`config.mk`:
```
export PLATFORM = ihp-sg13g2
export DESIGN_NAME = mul_arbiter
export DESIGN_NICKNAME = d
export VERILOG_FILES = /design/src/rtl/mul_arb_pkg.sv /design/src/rtl/mul_arbiter_mul_iter.sv /design/src/rtl/mul_arbiter.sv
export SDC_FILE = /design/constraint.sdc
export NUM_CORES = 1
export LEC_CHECK = 0
export ABC_CLOCK_PERIOD_IN_PS = 2300
export BUFFER_PORTS_ARGS = -buffer_cell sg13g2_buf_4
export CAP_MARGIN = 10
export CORE_ASPECT_RATIO = 1.75
export CORE_MARGIN = 22
export CORE_UTILIZATION = 55
export CTS_CLUSTER_SIZE = 4
export DETAILED_ROUTE_END_ITERATION = 12
export GPL_TIMING_DRIVEN = 0
export PLACE_DENSITY = 0.89
export SLEW_MARGIN = 40
export SYNTH_ARGS = -nofsm -noshare
export SYNTH_HDL_FRONTEND = slang
export SYNTH_SLANG_ARGS = --single-unit
```
`constraint.sdc`:
```
create_clock -name Clk -period 2.3 [get_ports Clk]
set_clock_uncertainty 0.2 [all_clocks]
set_input_delay 0.69 -clock Clk [delete_from_list [all_inputs] [get_ports Clk]]
set_output_delay 0.69 -clock Clk [all_outputs]
set_load 0.02 [all_outputs]
```
`src/rtl/mul_arb_pkg.sv`:
```
// Shared types, defaults and round-robin helper for the
// multiplier arbiter and its iterative multiplier.
package mul_arb_pkg;

    localparam int DEF_WIDTH = 16;
    localparam int DEF_N_REQ = 4;
    localparam int MAX_REQ   = 8;
    localparam int IDX_W     = 3;
    localparam int SUM_W     = IDX_W + 1;

    typedef enum logic [1:0] {
        ST_IDLE = 2'd0,
        ST_LOAD = 2'd1,
        ST_RUN  = 2'd2,
        ST_DONE = 2'd3
    } arb_state_t;

    typedef enum logic [1:0] {
        MS_IDLE = 2'd0,
        MS_ADD  = 2'd1,
        MS_FIN  = 2'd2
    } mul_state_t;

    // First set request at ptr+1, ptr+2, ... wrapping modulo n.
    function automatic logic [IDX_W-1:0] rr_pick(
        input logic [MAX_REQ-1:0] req,
        input logic [IDX_W-1:0]   ptr,
        input int                 n
    );
        logic [SUM_W-1:0] s;
        logic             found;
        rr_pick = ptr;
        found   = 1'b0;
        for (int k = 1; k <= MAX_REQ; k++) begin
            s = {1'b0, ptr} + SUM_W'(k);
            if (s >= SUM_W'(n))
                s = s - SUM_W'(n);
            if (!found && k <= n && req[s[IDX_W-1:0]]) begin
                rr_pick = s[IDX_W-1:0];
                found   = 1'b1;
            end
        end
    endfunction

endpackage

```
`src/rtl/mul_arbiter_mul_iter.sv`:
```
// Repeated-addition multiplier: b additions of a, then a
// one-cycle done pulse. b=0 reports done at the start edge.
module mul_iter
    import mul_arb_pkg::*;
#(
    parameter int WIDTH = DEF_WIDTH
) (
    input  logic             Clk,
    input  logic             Rst_n,
    input  logic             start,
    input  logic [WIDTH-1:0] a,
    input  logic [WIDTH-1:0] b,
    output logic [WIDTH-1:0] r,
    output logic             done
);

    mul_state_t       r_state;
    logic [WIDTH-1:0] r_acc;
    logic [WIDTH-1:0] r_cnt;
    logic             r_done;

    // Accumulate a once per cycle until b additions are made.
    always_ff @(posedge Clk or negedge Rst_n) begin
        if (!Rst_n) begin
            r_state <= MS_IDLE;
            r_acc   <= '0;
            r_cnt   <= '0;
            r_done  <= 1'b0;
        end else begin
            r_done <= 1'b0;
            unique case (r_state)
                MS_IDLE: begin
                    if (start) begin
                        if (b == '0) begin
                            r_acc  <= '0;
                            r_done <= 1'b1;
                        end else begin
                            r_acc   <= a;
                            r_cnt   <= b - WIDTH'(1);
                            r_state <= (b == WIDTH'(1)) ? MS_FIN : MS_ADD;
                        end
                    end
                end
                MS_ADD: begin
                    r_acc <= r_acc + a;
                    r_cnt <= r_cnt - WIDTH'(1);
                    if (r_cnt == WIDTH'(1))
                        r_state <= MS_FIN;
                end
                MS_FIN: begin
                    r_done  <= 1'b1;
                    r_state <= MS_IDLE;
                end
                default: r_state <= MS_IDLE;
            endcase
        end
    end

    assign r    = r_acc;
    assign done = r_done;

endmodule

```
`src/rtl/mul_arbiter.sv`:
```
// Round-robin arbiter sharing one iterative multiplier
// among N_REQ level-request / pulse-acknowledge clients.
module mul_arbiter
    import mul_arb_pkg::*;
#(
    parameter int N_REQ = DEF_N_REQ,
    parameter int WIDTH = DEF_WIDTH
) (
    input  logic               Clk,
    input  logic               Rst_n,
    input  logic [N_REQ-1:0]   req,
    input  logic [N_REQ*WIDTH-1:0] a_in,
    input  logic [N_REQ*WIDTH-1:0] b_in,
    output logic [N_REQ-1:0]   gnt,
    output logic [N_REQ-1:0]   ack,
    output logic [WIDTH-1:0]   result,
    output logic               busy
);

    arb_state_t       r_state;
    logic [IDX_W-1:0] r_ptr;
    logic [IDX_W-1:0] r_win;
    logic [N_REQ-1:0] r_gnt;
    logic [N_REQ-1:0] r_ack;
    logic [WIDTH-1:0] r_result;
    logic [WIDTH-1:0] r_a;
    logic [WIDTH-1:0] r_b;
    logic             r_start;

    logic [MAX_REQ-1:0] w_req8;
    logic [IDX_W-1:0]   w_pick;
    logic [WIDTH-1:0]   w_mul_r;
    logic               w_mul_done;

    // Widen the request vector to the helper's fixed width.
    always_comb begin
        w_req8             = '0;
        w_req8[N_REQ-1:0]  = req;
    end

    assign w_pick = rr_pick(w_req8, r_ptr, N_REQ);

    // Arbitration FSM: grant, load operands, wait, acknowledge.
    always_ff @(posedge Clk or negedge Rst_n) begin
        if (!Rst_n) begin
            r_state  <= ST_IDLE;
            r_ptr    <= IDX_W'(N_REQ - 1);
            r_win    <= '0;
            r_gnt    <= '0;
            r_ack    <= '0;
            r_result <= '0;
            r_a      <= '0;
            r_b      <= '0;
            r_start  <= 1'b0;
        end else begin
            r_start <= 1'b0;
            r_ack   <= '0;
            unique case (r_state)
                ST_IDLE: begin
                    if (|req) begin
                        r_win   <= w_pick;
                        r_gnt   <= N_REQ'(1) << w_pick;
                        r_state <= ST_LOAD;
                    end
                end
                ST_LOAD: begin
                    r_a     <= a_in[r_win*WIDTH +: WIDTH];
                    r_b     <= b_in[r_win*WIDTH +: WIDTH];
                    r_start <= 1'b1;
                    r_state <= ST_RUN;
                end
                ST_RUN: begin
                    if (w_mul_done) begin
                        r_result <= w_mul_r;
                        r_ack    <= r_gnt;
                        r_ptr    <= r_win;
                        r_gnt    <= '0;
                        r_state  <= ST_DONE;
                    end
                end
                ST_DONE: r_state <= ST_IDLE;
                default: r_state <= ST_IDLE;
            endcase
        end
    end

    mul_iter #(
        .WIDTH (WIDTH)
    ) u_mul (
        .Clk   (Clk),
        .Rst_n (Rst_n),
        .start (r_start),
        .a     (r_a),
        .b     (r_b),
        .r     (w_mul_r),
        .done  (w_mul_done)
    );

    assign gnt    = r_gnt;
    assign ack    = r_ack;
    assign result = r_result;
    assign busy   = (r_state != ST_IDLE);

endmodule

```
== Word-level counts from Yosys, hierarchy flattened ==
Index checks and enable logic that the tools add are counted.
Operators by class
  add/sub/neg operators: 11
  reductions and logical operators: 20
  order comparisons: 8
  multiplexer cells: 42
  shifts and indexed selects: 3
  equal/unequal tests: 12
Operator list (count)
  $shiftx A64 B8 Y16: 2
  $mux W16: 4
  $pmux W16 S2: 2
  $eq A16 B1 Y1 const B: 2
  $sub A16 B1 Y16 const B: 2
  $mux W3: 8
  $add A16 B16 Y16: 1
  $ge A4 B3 Y1 const B: 4
  $logic_not A16 Y1: 1
  $lt A3 B4 Y1 const B: 4
  $mux W4: 4
  $bmux W1 S3: 4
  $mux W2: 6
  $sub A3 B3 Y3 const B: 4
  $mux W1: 10
  $reduce_and A3 Y1: 3
  $add A3 B2 Y4 const B: 2
  $pmux W2 S4: 1
  $pmux W4 S2: 1
  $reduce_and A2 Y1: 4
  $eq A2 B2 Y1 const B: 3
  $ne A2 B2 Y1 const B: 3
  $reduce_bool A2 Y1: 3
  $add A3 B1 Y4 const B: 1
  10 further kinds: 17
Word-level totals
  input port bits: 134
  output and inout port bits: 25
  flip-flop bits (word level): 100
  word-level logic and storage cells: 109

== Logic depth before layout (Yosys ltp) ==
Gate-level depths: netlist of the first run.
  word-level depth: 18
  mapped depth: 13
  depth with buffers taken out: 10

== Cells and area by module ==
Synthesis of the first run repeated with hierarchy kept, for this count alone.
Second synthesis, totals
  cell total of the unflattened synthesis: 618
  area total of the unflattened synthesis: 10996.9 um2
By module, submodules not included
  mul_arbiter: seq. area each 3184.3 um2, times used 1, cells an instance 277, area each 6236.6 um2
  mul_iter: seq. area each 1714.6 um2, times used 1, cells an instance 341, area each 4760.3 um2

== Worst setup path after synthesis of the first run ==
Ideal clock, no wire load.
  kind: input-to-reg
  from: input port req[0]
  to: register r_win[1]
  data arrival time: 1481 ps
  path slack: 496 ps
  library setup time: 123 ps
  path buffers: 0
  cell stages on the path: 8
  data required time: 1977 ps
  path through: nor2b_1 a22oi_1 nand2_1 a22oi_1 nand2_1 o21ai_1 a22oi_1 mux2_1
Between the ends
  cells in the longest elaborated chain, start to end: 12
  elaborated cells between the ends (all ways): 23
  those cells by class: mux (15); reduce/logical (8)
Ends and longest elaborated chain
  start, declared: line mul_arbiter.sv:11  | input logic [N_REQ-1:0] req,
  $bmux W1 S3: line mul_arb_pkg.sv:38  | if (!found && k <= n && req[s[IDX_W-1:0]]) begin
  $mux W1 (not written as such): line mul_arb_pkg.sv:38
  $mux W1: line mul_arb_pkg.sv:38
  $logic_not A1 Y1: line mul_arb_pkg.sv:38
  $logic_and A1 B1 Y1: line mul_arb_pkg.sv:38
  $mux W1: line mul_arb_pkg.sv:38
  $logic_not A1 Y1: line mul_arb_pkg.sv:38
  $logic_and A1 B1 Y1: line mul_arb_pkg.sv:38
  $mux W1: line mul_arb_pkg.sv:38
  $logic_not A1 Y1: line mul_arb_pkg.sv:38
  $logic_and A1 B1 Y1: line mul_arb_pkg.sv:38
  $mux W3: line mul_arb_pkg.sv:38
  end signal, assigned: line mul_arbiter.sv:61  | r_win <= w_pick;
  end, declared: line mul_arbiter.sv:22  | logic [IDX_W-1:0] r_win;
Parallel ways exist; a longest one is shown, timed or not. The select of a mux whose other input is x is not followed.
A chain may end at the register's enable or synchronous reset.

== Final worst setup path of the first run ==
  from: register r_b[4]
  to: register u_mul.r_cnt[11]
Between the ends
  cells in the longest elaborated chain, start to end: 4
  elaborated cells between the ends (all ways): 7
  those cells by class: add/sub (1); eq/ne (1); mux (3); reduce/logical (2)
Ends and longest elaborated chain
  start, declared: line mul_arbiter.sv:27  | logic [WIDTH-1:0] r_b;
  start signal, assigned: line mul_arbiter.sv:68  | r_b <= b_in[r_win*WIDTH +: WIDTH];
  $sub A16 B1 Y16: line mul_arbiter_mul_iter.sv:39  | r_cnt <= b - WIDTH'(1);
  $mux W16: line mul_arbiter_mul_iter.sv:34  | if (b == '0) begin
  $mux W16: line mul_arbiter_mul_iter.sv:33  | if (start) begin
  $pmux W16 S2: line mul_arbiter_mul_iter.sv:31  | unique case (r_state)
  end signal, assigned: line mul_arbiter_mul_iter.sv:39
  end signal, assigned: line mul_arbiter_mul_iter.sv:46  | r_cnt <= r_cnt - WIDTH'(1);
  end, declared: line mul_arbiter_mul_iter.sv:19  | logic [WIDTH-1:0] r_cnt;
Parallel ways exist; a longest one is shown, timed or not. The select of a mux whose other input is x is not followed.

==> results of run 1 <==
[power groups by stage]
stage / Sequential [mW] / Clock [mW] / Combinational [mW]
2_1_floorplan: 3.55 / 0 / 2.50
3_3_place_gp: 3.61 / 0 / 3.04
3_5_place_dp: 3.64 / 0 / 3.28
4_1_cts: 3.63 / 1.59 / 3.33
5_1_grt: 3.69 / 1.66 / 3.69
6_report: 3.64 / 1.58 / 3.41
[worst max-delay path by stage]
| stage | end | slack [ps] | cells after the start |
|---|---|---|---|
| floorplan | r_win[1] | 500 | 8 |
| global placement | u_mul.r[15] | 240 | 11 |
| detailed placement | u_mul.r_cnt[13] | 130 | 13 |
| CTS | u_mul.r_cnt[11] | 70 | 13 |
| global route | u_mul.r_cnt[11] | -0.2 | 13 |
| finish | u_mul.r_cnt[11] | 190 | 13 |
[synth_stat cells (17+ instances only)]
master      n  area [sq um]
nor3_1     17           154
nand2_1    40           290
nand2b_1   19           172
dfrbpq_1  100          4900
o21ai_1    69           626
xnor2_1    28           406
a21oi_1    30           272
nor2b_1    22           200
mux4_1     33          1260
mux2_1     18           327
a22oi_1    59           640
buf_1      43           312
inv_1      57           310
nor2_1     26           189
[stage by stage]
stage	setup TNS, ps	instance area, sq um
global placement	0	13300
CTS	0	14400
finish	0	14500
global route	-0.237	14500
detailed placement	0	13600
floorplan	0	11000
[sequential cells by signal, indices dropped and copies added, names as in the netlist, 3 cells and up]
register     count
ack              4
gnt              4
r_a             16
r_b             16
r_ptr            3
r_win            3
result          16
u_mul.r         16
u_mul.r_cnt     16
[cell type report]
cell class | count | area (sq um) | area share (%)
Clock inverter | 12 | 65.3 | 0.449
Clock buffer | 17 | 749 | 5.16
Inverter | 57 | 310 | 2.14
Sequential cell | 100 | 4900 | 33.7
Buffer | 52 | 454 | 3.12
Multi-Input combinational cell | 433 | 5400 | 37.1
Timing Repair Buffer | 208 | 2660 | 18.3
[layer usage]
metal   up-vias  GRT usage [%]  share of wire (%)
Metal3      381           14.9                 39
Metal1     2852              -                  -
Metal5        -              0               0.10
Metal4        6           1.24                9.1
Metal2     2751           29.9                 51
[cells by family after synthesis]
group,Yosys count,synth area share [%]
simple gates,172,13.7
buf+inv,109,6.93
mux,51,14.4
flops,100,44.4
xor+xnor,35,4.61
compound gates,175,16.0
[repair_timing]
item,4_1_cts,5_1_grt
endpoints found under the hold margin,0,0
endpoints found under the setup margin,0,21
gates resized for setup,0,4
setup buffers,0,5
==> impl_metrics.tcl, run 1 <==
set metrics [dict create \
    status "finished, violations left" \
    violations "max-fanout violations" \
    cp_num_buf_inv 4 \
    port_buffers 158 \
    hold_path.class "reg -> reg" \
    worstReg2RegStart "r_b[4]" \
    fin_ws_ps 192 \
    place_hpwl_um 22900 \
    fmax_mhz 474 \
    die_area_sq_um 34900 \
    area.growth.synth_to_final_pct 31.7 \
    ioPinCount 159 \
    yosys_warnings 1 \
    grt_max_degree 17 \
    syn-cell-area_sq_um 11000 \
    syn_area_per_cell_sq_um 17.2 \
    antennaDiodeCount 0 \
    synth_cell_types 34 \
    synthCells 642 \
    peakVddDrop_uv 5540 \
    switchingPower_mw 2.59 \
    setup_violations 0 \
    p_clk_share_pct 18.3 \
    grt_pass1_vias 5758 \
    core_sq_um 19700 \
    drc 0 \
    crit_arrival_ps 2080 \
    ff2ff_setup_slack_ps 190 \
    synth_nets 776 \
    clock_path_buffers 2 \
    tightest_slew_ps 498 \
    totalWireLength_um 28600 \
    hold_violations 0 \
    cp_cell_sequence "nor4_2, nand2_2, nor2b_1, nand2_2, nor2_2, o21ai_1, and2_1, buf_4, buf_8, buf_1, o21ai_1, a22oi_1, inv_1" \
    crit_path_max_incr_delay_ps 230 \
    grt_overflow_total 0 \
    drv_fanout 1 \
    final_common_cell "buf_4" \
    wl_per_cell_um 32.5 \
    route.metal3.wl_um 11200 \
    cpLargestDelayFamily "simple AND/OR/NAND/NOR gates" \
    cts_buffers 17 \
    maxSlewHeadroom_pct 80.1 \
    ff2ff_path_depth 13 \
    power.total_mw 8.64 \
    ctsHoldBuffers 0 \
    crit_required_ps 2280 \
    min_period_over_period_pct 91.7 \
    cp-startpoint "r_b[4]" \
    root_buffer "buf_8" \
    die_y_um 231 \
    worstHoldStart "gnt[3]" \
    p_sw_share_pct 29.9 \
    cp_max_fo 8 \
    seqPwrFrac_pct 42.2 \
    viasPerCell 6.81 \
    wl_metal2_um 14700 \
    antenna_found_initial 0 \
    power_density_nw_per_um2 594 \
    h-tree-depth 4 \
    vias 5990 \
    period_needed_ps 2110 \
    hold_end "ack[3]" \
    ys_ff_latch 100 \
    place_ws_ps 131 \
    p_int_mw 6.05 \
    drive_above_1_share_pct 22.3 \
    wl_metal4_um 2610 \
    comb_power_share_pct 39.5 \
    antenna_left 0 \
    yosys_most_used_dff "dfrbpq_1" \
    max_cap_violations 0 \
    hold_path_depth 1 \
    path_class "reg -> reg" \
    first_pass_iters 5 \
    fin_util_pct 73.6 \
    finalNonFillerCells 879 \
    grt.total_usage_pct 11.1 \
    fin_nets 1003 \
    clk_pin_slew_ps 30 \
    taps 0 \
    r2r-end "u_mul.r_cnt[11]" \
    final_cell_mix "buf_4, dfrbpq_1, buf_1" \
    tritoncts "built" \
    ys_seq_area_share_pct 44.4 \
    clock-sinks 100 \
    gp_congestion 0.627 \
    hold-worst-slack_ps 97.6 \
    drt_iter0_markers 607 \
    leakage_nw 461 \
    n_fill_cell 784 \
    initial_utilization_pct 55.9 \
    maxSlewViolCount 0 \
    dp.cells 843 \
    die_x_um 151 \
    grt_first_pass_wirelength_um 42600 \
    endpoint_kind "register" \
    rows 49 \
    crit_slowest_cell "dfrbpq_1" \
    cp-start-kind "register" \
    worstSkewPairLatency_ps 300 \
]
Note: power is estimated with default switching activity, not from simulation.
==> run 2, diff against run 1 <==
--- a/config.mk
+++ b/config.mk
@@ -14,6 +14,7 @@
 export CTS_CLUSTER_SIZE = 4
 export DETAILED_ROUTE_END_ITERATION = 12
 export GPL_TIMING_DRIVEN = 0
+export MAX_ROUTING_LAYER = Metal4
 export PLACE_DENSITY = 0.89
 export SLEW_MARGIN = 40
 export SYNTH_ARGS = -nofsm -noshare
==> impl_metrics.tcl, run 2 (same netlist as run 1, synthesis figures left out) <==
set metrics [dict create \
    status "finished, violations left" \
    violations "max-fanout violations" \
    path_class "reg -> reg" \
    endpoint_kind "register" \
    leakage_nw 461 \
    regArea_sq_um 4900 \
    crit_slowest_cell "nor4_2" \
    setup_tns_ps 0 \
    cpLargestDelayFamily "simple AND/OR/NAND/NOR gates" \
    grt.total_usage_pct 15.3 \
    drt_iter0_markers 502 \
    setup_violations 0 \
    drive_above_1_share_pct 22.3 \
    drv_fanout 1 \
    min_period_over_period_pct 92.4 \
    worstSkewPairLatency_ps 300 \
    antenna_left 0 \
    root_buffer "buf_8" \
    antenna_found_initial 0 \
    hold_violations 0 \
    power.total_mw 8.64 \
    antennaDiodeCount 0 \
    cts_buffers 17 \
    core_sq_um 19700 \
    cp-start-kind "register" \
    max_cap_violations 0 \
    fin_nets 1003 \
    n_fill_cell 784 \
    grt_pass1_vias 5807 \
    die_area_sq_um 34900 \
    h-tree-depth 4 \
    clk_pin_slew_ps 30 \
    gp_congestion 0.789 \
    fmax_mhz 471 \
    tritoncts "built" \
    taps 0 \
    drc 0 \
    vias 6063 \
    multi_input_area_sq_um 5400 \
    maxSlewViolCount 0 \
    grt_max_degree 17 \
    clock-sinks 100 \
    final_area_sq_um 14500 \
    final_cell_mix "buf_4, dfrbpq_1, buf_1" \
    maxSlewHeadroom_pct 79.6 \
    clock_path_buffers 2 \
    fin_util_pct 73.6 \
    cp_cell_sequence "nor4_2, nand2_2, nor2b_1, nand2_2, nor2_2, o21ai_1, and2_1, buf_4, buf_8, buf_1, o21ai_1, a22oi_1, inv_1" \
    initial_utilization_pct 55.9 \
    crit_arrival_ps 2100 \
    die_y_um 231 \
    grt_overflow_total 0 \
    ioPinCount 159 \
    place_hpwl_um 22900 \
    viasPerCell 6.90 \
    peakVddDrop_uv 5550 \
    cp_num_buf_inv 4 \
    rows 49 \
    crit_required_ps 2280 \
    die_x_um 151 \
    wl_per_cell_um 32.4 \
    crit_path_max_incr_delay_ps 240 \
    final_common_cell "buf_4" \
    ctsHoldBuffers 0 \
    cp_max_fo 8 \
    totalWireLength_um 28500 \
    first_pass_iters 5 \
    power_density_nw_per_um2 595 \
    period_needed_ps 2120 \
    rsz0062_at_grt "no" \
    tightest_slew_ps 510 \
    area.growth.synth_to_final_pct 31.7 \
    port_buffers 158 \
    grt_first_pass_wirelength_um 42800 \
    hold_path.class "reg -> reg" \
    dpl-instance-area_sq_um 13600 \
]
run 2: cell counts in the layout (fill, tap and decap cells not counted):
No cell type changed its count.
run 2: layout make-up:
| class | count | area share [%] |
|---|---|---|
| sequential | 100 | 33.7 |
| clock buffer | 17 | 5.16 |
| timing repair buffer | 208 | 18.3 |
| multi-input combinational | 433 | 37.1 |
| buffer | 52 | 3.12 |
| clock inverter | 12 | 0.449 |
| inverter | 57 | 2.14 |
run 2: path summary, 6_finish.rpt:
path / start / to / slack (ps) / cells past startpoint
max in group asynchronous: Rst_n / u_mul.r_cnt[12] / 730 / 4
worst min-delay path: gnt[3] / ack[3] / 100 / 1
worst min register to register: gnt[3] / ack[3] / 100 / 1
worst max-delay path: r_b[4] / u_mul.r_cnt[10] / 180 / 13
min in group asynchronous: Rst_n / u_mul.r_cnt[1] / 600 / 2
worst max register to register: r_b[4] / u_mul.r_cnt[10] / 180 / 13
run 2: metrics by stage:
stage                     hold WS [ps]  setup slack, ps  cells
after global routing               113             10.3    879
after global placement            77.9              238    800
final                             97.6              176    879
after CTS                         95.6             66.6    872
after detailed placement          88.2              131    843
after floorplan                   65.4              496    642
run 2: routing by layer:
| layer | up-vias | global-route usage (%) | wire (um) |
|---|---|---|---|
| Metal3 | 415 | 15.0 | 11200 |
| Metal1 | 2859 | - | - |
| Metal2 | 2789 | 29.8 | 14700 |
| Metal4 | 0 | 1.16 | 2580 |
| Metal5 | - | - | 0 |
run 2: what timing repair did:
item | in CTS | in global routing
setup buffers | 0 | 5
gates resized for setup | 0 | 4
setup endpoints to repair | 0 | 21
hold endpoints to repair | 0 | 0
run 2: report_power, final:
group          internal (mW)  switching (mW)
registers               3.29           0.354
clock network           1.06           0.523
logic                   1.70            1.71
==> run 3, diff against run 2 <==
--- a/config.mk
+++ b/config.mk
@@ -8,7 +8,7 @@
 export ABC_CLOCK_PERIOD_IN_PS = 2300
 export BUFFER_PORTS_ARGS = -buffer_cell sg13g2_buf_4
 export CAP_MARGIN = 10
-export CORE_ASPECT_RATIO = 1.75
+export CORE_ASPECT_RATIO = 1.1
 export CORE_MARGIN = 22
 export CORE_UTILIZATION = 55
 export CTS_CLUSTER_SIZE = 4
@@ -19,4 +19,5 @@
 export SLEW_MARGIN = 40
 export SYNTH_ARGS = -nofsm -noshare
 export SYNTH_HDL_FRONTEND = slang
+export SYNTH_HIERARCHICAL = 1
 export SYNTH_SLANG_ARGS = --single-unit
==> impl_metrics.tcl, run 3 <==
set metrics [dict create \
    rows 39 \
    die_x_um 179 \
    grt_max_degree 17 \
    yosys-top-cells-count "dfrbpq_1, o21ai_1, a22oi_1, inv_1, nor2_1" \
    fmax_mhz 442 \
    cpLargestDelayFamily "compound AO/OA/AOI/OAI gates" \
    p_int_mw 6.20 \
    status "finished, violations left" \
    antennaDiodeCount 0 \
    p_sw_share_pct 31.7 \
    endpoint_kind "register" \
    n_fill_cell 735 \
    place_ws_ps -214 \
    rsz0062_at_grt "yes" \
    h-tree-depth 4 \
    core_sq_um 19800 \
    fin_ws_ps 39.5 \
    place_hpwl_um 23400 \
    hold_path_depth 1 \
    antenna_left 0 \
    peakVddDrop_uv 6040 \
    ys_top_cells_by_area "dfrbpq_1, mux4_1, o21ai_1" \
    min_period_over_period_pct 98.3 \
    ff2ff_path_depth 12 \
    violations "max-fanout violations" \
    crit_required_ps 2270 \
    final_cell_mix "buf_4, dfrbpq_1, buf_1" \
    cp_cell_sequence "a22oi_1, nor4_2, nor3_1, a221oi_1, o21ai_1, a221oi_1, buf_2, o21ai_1, a221oi_1, buf_2, mux2_1, o21ai_1" \
    path_class "reg -> reg" \
    drc 0 \
    p_clk_share_pct 17.5 \
    vias 6172 \
    antenna_found_initial 0 \
    synth_cell_types 35 \
    drv_fanout 1 \
    crit_slowest_cell "dfrbpq_1" \
    final_area_sq_um 14500 \
    synthCells 618 \
    ys_seq_area_share_pct 44.5 \
    synth_top_area_cell "dfrbpq_1" \
    maxSlewViolCount 0 \
    clock_path_buffers 2 \
    period_needed_ps 2260 \
    r2r-end "u_mul/r[15]" \
    hold-worst-slack_ps 97.1 \
    synth_nets 752 \
    initial_utilization_pct 55.5 \
    area.growth.synth_to_final_pct 32.0 \
    wl_per_cell_um 34.4 \
    worstHoldStart "gnt[2]" \
    leakage_nw 479 \
    grt_first_pass_wirelength_um 45100 \
    power_density_nw_per_um2 625 \
    syn-cell-area_sq_um 11000 \
    clk_pin_slew_ps 30 \
    gp_congestion 0.785 \
    totalWireLength_um 29500 \
    tightest_slew_ps 440 \
    dpl-instance-area_sq_um 13600 \
    die_y_um 192 \
    seqPwrFrac_pct 42.1 \
    grt.total_usage_pct 16.3 \
    yosys_warnings 4 \
    yosys_most_used_dff "dfrbpq_1" \
    fin_nets 983 \
    switchingPower_mw 2.88 \
    crit_arrival_ps 2230 \
    hold_end "ack[2]" \
    setup_violations 0 \
    crit_path_max_incr_delay_ps 260 \
    ctsHoldBuffers 0 \
    hold_violations 0 \
    viasPerCell 7.19 \
    taps 0 \
    clock-sinks 100 \
    maxSlewHeadroom_pct 82.5 \
    power.total_mw 9.08 \
    ioPinCount 159 \
    worstSkewPairLatency_ps 300 \
    cp-start-kind "register" \
    cp_max_fo 6 \
    final_common_cell "buf_4" \
    critical_path_depth 12 \
    cts_buffers 17 \
    tritoncts "built" \
    hold_path.class "reg -> reg" \
    synth_top_area_share_pct 44.5 \
    ys_ff_latch 100 \
    die_area_sq_um 34400 \
    first_pass_iters 5 \
    drt_iter0_markers 552 \
    comb_power_share_pct 40.5 \
    grt_pass1_vias 5997 \
    ff2ff_setup_slack_ps 40 \
    cp_num_buf_inv 2 \
    root_buffer "buf_8" \
    worstReg2RegStart "r_a[1]" \
    yosysMostFrequentCell "dfrbpq_1" \
    drive_above_1_share_pct 24.2 \
    grt_overflow_total 0 \
    port_buffers 157 \
    syn_area_per_cell_sq_um 17.8 \
    max_cap_violations 0 \
]
[run 3: cell types whose count changed in the layout (fill, tap and decap cells not counted), moves of 4 or more]
cell and delta:
a21o_1 +4, a21oi_1 -10, a221oi_1 +6, a22oi_1 -6
and2_1 +6, buf_1 -25, buf_2 +10, inv_1 -8
mux2_1 +7, nand2_1 -11, nand2b_1 -5, nor2_1 +17
nor2b_1 -5, nor3_2 +5
[run 3: layer usage]
metal	global-route usage [%]	wire length (um)
Metal4	0.680	2280
Metal2	32.6	15800
Metal3	15.7	11500
Metal5	-	0
[run 3: kinds of logic (layout without fill, tap and decap cells)]
| logic type | Yosys count | after routing | share of synthesized area, % |
|---|---|---|---|
| simple gates | 175 | 175 | 14.0 |
| compound gates | 166 | 166 | 15.7 |
| flops | 100 | 100 | 44.5 |
| buf+inv | 84 | 325 | 5.71 |
| mux | 59 | 59 | 15.6 |
| xor+xnor | 34 | 34 | 4.49 |
[run 3: worst max-delay path by stage]
stage | startpoint | to | slack [ps]
after global placement | r_a[1] | u_mul/r[15] | -70
after floorplan | u_mul/r[5] | u_mul/r[15] | 190
after global routing | u_mul/r[1] | u_mul/r[15] | -130
final | r_a[1] | u_mul/r[15] | 40
after detailed placement | r_a[1] | u_mul/r[15] | -210
after CTS | r_a[1] | u_mul/r[15] | -40
[run 3: per-stage QoR]
step | TNS (ps) | instances | utilization, %
after detailed placement | -430 | 822 | 68.7
final | 0 | 859 | 73.3
after floorplan | 0 | 618 | -
after global routing | -190 | 859 | 73.3
after CTS | -39.0 | 853 | 73.0
after global placement | -68.4 | 775 | 67.0
[run 3: area by class of cell]
type	count	area (sq um)	area share, %
clock inverter	12	65.3	0.450
timing repair buffer	212	2690	18.5
sequential	100	4900	33.7
inverter	49	267	1.84
clock buffer	17	749	5.16
multi-input combinational	434	5490	37.8
buffer	35	361	2.49
[run 3: power groups by stage]
stage	sequential (mW)	combinational (mW)	clock [mW]
after floorplan	3.67	2.56	0
after global placement	3.76	3.17	0
after detailed placement	3.81	3.49	0
after CTS	3.80	3.57	1.60
after global routing	3.88	3.94	1.66
final	3.82	3.67	1.59
[run 3: timing repair]
| action | in CTS | in global routing |
|---|---|---|
| endpoints found under the hold margin | 0 | 0 |
| setup buffers | 2 | 6 |
| resized for setup | 1 | 5 |
| endpoints found under the setup margin | 16 | 19 |
| pin swaps | 1 | 3 |
[run 3: worst register-to-register path: stages (launching register included)]
cell	delay [ps]
dfrbpq_1	260
a22oi_1	140
nor4_2	160
nor3_1	90
a221oi_1	180
o21ai_1	130
a221oi_1	170
buf_2	140
o21ai_1	110
a221oi_1	170
buf_2	130
mux2_1	170
o21ai_1	80
